==> config.mk <==
export PLATFORM = ihp-sg13g2
export DESIGN_NAME = xor_word
export DESIGN_NICKNAME = d
export VERILOG_FILES = /design/src/rtl/xor_checksum_checker_pkg.sv /design/src/rtl/xor_checksum_checker_xor_word.sv
export SDC_FILE = /design/constraint.sdc
export NUM_CORES = 1
export LEC_CHECK = 0
export BUFFER_PORTS_ARGS = -buffer_cell sg13g2_buf_2
export CAP_MARGIN = 20
export CORE_AREA = 25 25 88 91
export DETAILED_ROUTE_END_ITERATION = 12
export DIE_AREA = 0 0 113 116
export PLACE_DENSITY = 0.45
export SYNTH_ARGS = -nofsm -noshare
export SYNTH_HDL_FRONTEND = slang
export SYNTH_SLANG_ARGS = --single-unit
==> constraint.sdc <==
create_clock -name vclk -period 0.8
set_clock_uncertainty 0.15 [all_clocks]
set_input_delay 0.08 -clock vclk [all_inputs]
set_output_delay 0.08 -clock vclk [all_outputs]
set_load 0.05 [all_outputs]
==> src/rtl/xor_checksum_checker_pkg.sv <==
// Shared types and defaults for the XOR word checksum checker.
package xor_checksum_checker_pkg;

    typedef enum logic [1:0] {
        ST_IDLE   = 2'd0,
        ST_ACC    = 2'd1,
        ST_DRAIN  = 2'd2,
        ST_RESULT = 2'd3
    } chk_state_t;

    localparam int DEF_WIDTH     = 24;
    localparam int DEF_MAX_WORDS = 16;
    localparam int DEF_CNT_W     = 5;

endpackage

==> src/rtl/xor_checksum_checker_xor_word.sv <==
// Word-wide XOR built from per-bit gates; feeds both accumulate and compare.
module xor_word
    import xor_checksum_checker_pkg::*;
#(
    parameter int WIDTH = DEF_WIDTH
) (
    input  logic [WIDTH-1:0] a,
    input  logic [WIDTH-1:0] b,
    output logic [WIDTH-1:0] y
);

    for (genvar i = 0; i < WIDTH; i++) begin : g_bit
        assign y[i] = a[i] ^ b[i];
    end

endmodule

---- Word-level counts from Yosys, hierarchy flattened ----
Index checks and enable logic that the tools add are counted.
operators by class
  bitwise gates (word level) .............. 24
operator list
  kind           count
  $xor A1 B1 Y1  24
word-level totals
  register bits after elaboration ......... 0
  output and inout port bits .............. 24
  input port bits ......................... 48
  word-level logic and storage cells ...... 24

---- Logic depth before layout (Yosys ltp) ----
  depth in word-level cells ............... 1
  depth in mapped cells ................... 1
  mapped depth without buffers ............ 1

---- Worst setup path before layout ----
OpenSTA, ideal clock, no wires.
  kind .................................... input to output
  start point ............................. input port a[0]
  end point ............................... output port y[0]
  stages .................................. 1
  arrival time ............................ 431 ps
  path slack .............................. 139 ps
  required time ........................... 570 ps
  path buffers ............................ 0
  cells stage by stage .................... xor2_1
on the way
  longest elaborated chain between the ends .. 1
RTL lines
  item             RTL line                             RTL
  start, declared  xor_checksum_checker_xor_word.sv:7   input logic [WIDTH-1:0] a,
  $xor A1 B1 Y1    xor_checksum_checker_xor_word.sv:13  assign y[i] = a[i] ^ b[i];
  end, declared    xor_checksum_checker_xor_word.sv:9   output logic [WIDTH-1:0] y
No other way between the ends.

---- Final worst setup path ----
  start point ............................. input port a[8]
  end point ............................... output port y[8]
The elaborated chain is that of the path after synthesis.

==> flow_metrics.py <==
metrics = {
    "pwr": {
        "seq_power_share_pct": 0,
        "pg_comb_uw": 438,
        "total_power_uw": 439,
        "p_leak_nw": 192,
        "switching_share_pct": 63.3,
        "vdd_ir_drop_max_mv": 1.14,
        "p_per_area_nw_per_um2": 438,
        "switchingPower_uw": 278,
        "pg_seq_uw": 0,
        "share_comb_of_total_power_pct": 100.0,
        "power_leader": "combinational logic",
        "p_int_uw": 161,
    },
    "grt": {
        "grt_pass1_vias": 395,
        "grt_max_degree": 2,
        "antenna_found_initial": 0,
        "grt_remaining_overflow": 0,
        "track_usage_pct": 2.78,
        "grt_pass1_wl_um": 3750,
    },
    "layout": {
        "drive_gt1_share_pct": 75.0,
        "final_area_um2": 1000,
        "multi_input_area_um2": 348,
        "n_antenna_cell": 0,
        "layout_common_cells": "72 x buf_2, 24 x xor2_1",
        "ff_latch_area_um2": 0,
        "final_common_cell": "buf_2",
        "area_delta_synth_final_pct": 188,
        "fillers": 301,
        "clkbuf_count": 0,
        "fin_nets": 146,
        "design.seq.count": 0,
    },
    "worst_setup_path": {
        "cp.required_ns": 0.57,
        "endpoint_kind": "primary output",
        "startpoint_type": "input port",
        "crit_path_start": "a[8]",
        "path_max_fanout": 1,
        "crit_type": "input port to primary output",
        "cp_data_arrival_time_ns": 0.39,
    },
    "route": {
        "first_pass_iters": 2,
        "wl_metal2_um": 1620,
        "wl_um": 2930,
        "vias_per_cell": 3.69,
        "routedWlPerCell_um": 30.5,
        "drc": 0,
        "vias": 354,
        "metal3WireLength_um": 1310,
        "detail-route-antenna-nets": 0,
        "metal4WireLength_um": 4,
        "drt_iter0_markers": 13,
    },
    "die": {
        "die_area_um2": 13100,
        "tapCellCount": 0,
        "fp.dieW_um": 113,
        "rows": 17,
        "ios": 72,
        "dieHeight_um": 116,
        "core_area_um2": 4010,
        "start_util_pct": 8.69,
    },
    "status": {
        "status": "finished clean",
    },
    "timing": {
        "max_slew_margin_pct": 95.2,
        "tns_ns": 0,
        "setup_viol": 0,
        "slew_viol_final": 0,
        "finalCritPeriodShare_pct": 78.1,
        "rsz0062_at_grt": "false",
        "drv_fanout": 0,
        "final-hold-violation-count": 0,
        "worst_pin_slew_ns": 0.121,
        "fmax_ghz": 1.60,
        "min_period_ns": 0.625,
    },
    "placement": {
        "port_buffers": 72,
        "place_congestion": 0.585,
        "place_area_um2": 1000,
        "dp_hpwl_um": 2850,
    },
    "yosys": {
        "ys_types": 1,
        "synth_nets": 72,
        "ys_seq_area_share_pct": 0,
        "synthCells": 24,
        "syn_area_per_cell_um2": 14.5,
        "synth_warnings": 0,
        "syn_area_um2": 348,
    },
    "cts": {
        "cts_resized": 0,
        "postCtsSetupBuffers": 0,
        "holdBufCountCts": 0,
    },
    "min_path": {
        "holdCritPathClass": "input port to primary output",
        "min_from": "b[3]",
        "whs_path_depth": 3,
    },
    "job": {
        "drv_cap": 0,
    },
}
## synth_stat cells
cell	n	share of area, %
xor2_1	24	100
## final timing paths
check	end	slack (ns)
worst max-delay path	y[8]	0.18
worst min-delay path	y[3]	0.25
## layer usage
layer   global-route usage [%]  share of wire (%)
Metal2                    6.79                 55
Metal3                    4.54                 45
Metal4                       0               0.14
Metal5                       0                  0
## cells by family after synthesis
family	after synthesis	synth area share, %
XOR/XNOR	24	100
## critical path, cell delays in order
cell and delay [ns]:
buf_2 0.06, xor2_1 0.10, buf_2 0.16
## power groups by stage
| stage | clock network [mW] | registers (mW) | logic, mW |
|---|---|---|---|
| after CTS | 0 | 0 | 0.446 |
| after global routing | 0 | 0 | 0.462 |
| after global placement | 0 | 0 | 0.442 |
| after detailed placement | 0 | 0 | 0.445 |
| after floorplan | 0 | 0 | 0.255 |
## through the flow
step | hold slack, ns | instances | setup WS [ns] | util (%)
global placement | 0.250 | 96 | 0.172 | 25.0
detailed placement | 0.250 | 96 | 0.170 | 25.0
floorplan | 0.204 | 24 | 0.139 | -
global route | 0.259 | 96 | 0.138 | 25.0
finish | 0.249 | 96 | 0.175 | 25.0
CTS | 0.251 | 96 | 0.167 | 25.0
## final cells by class
cell class / instances / share of cell area, %
Multi-Input combinational cell: 24 / 34.8
Timing Repair Buffer: 72 / 65.2
Note: power is estimated with default switching activity, not from simulation.
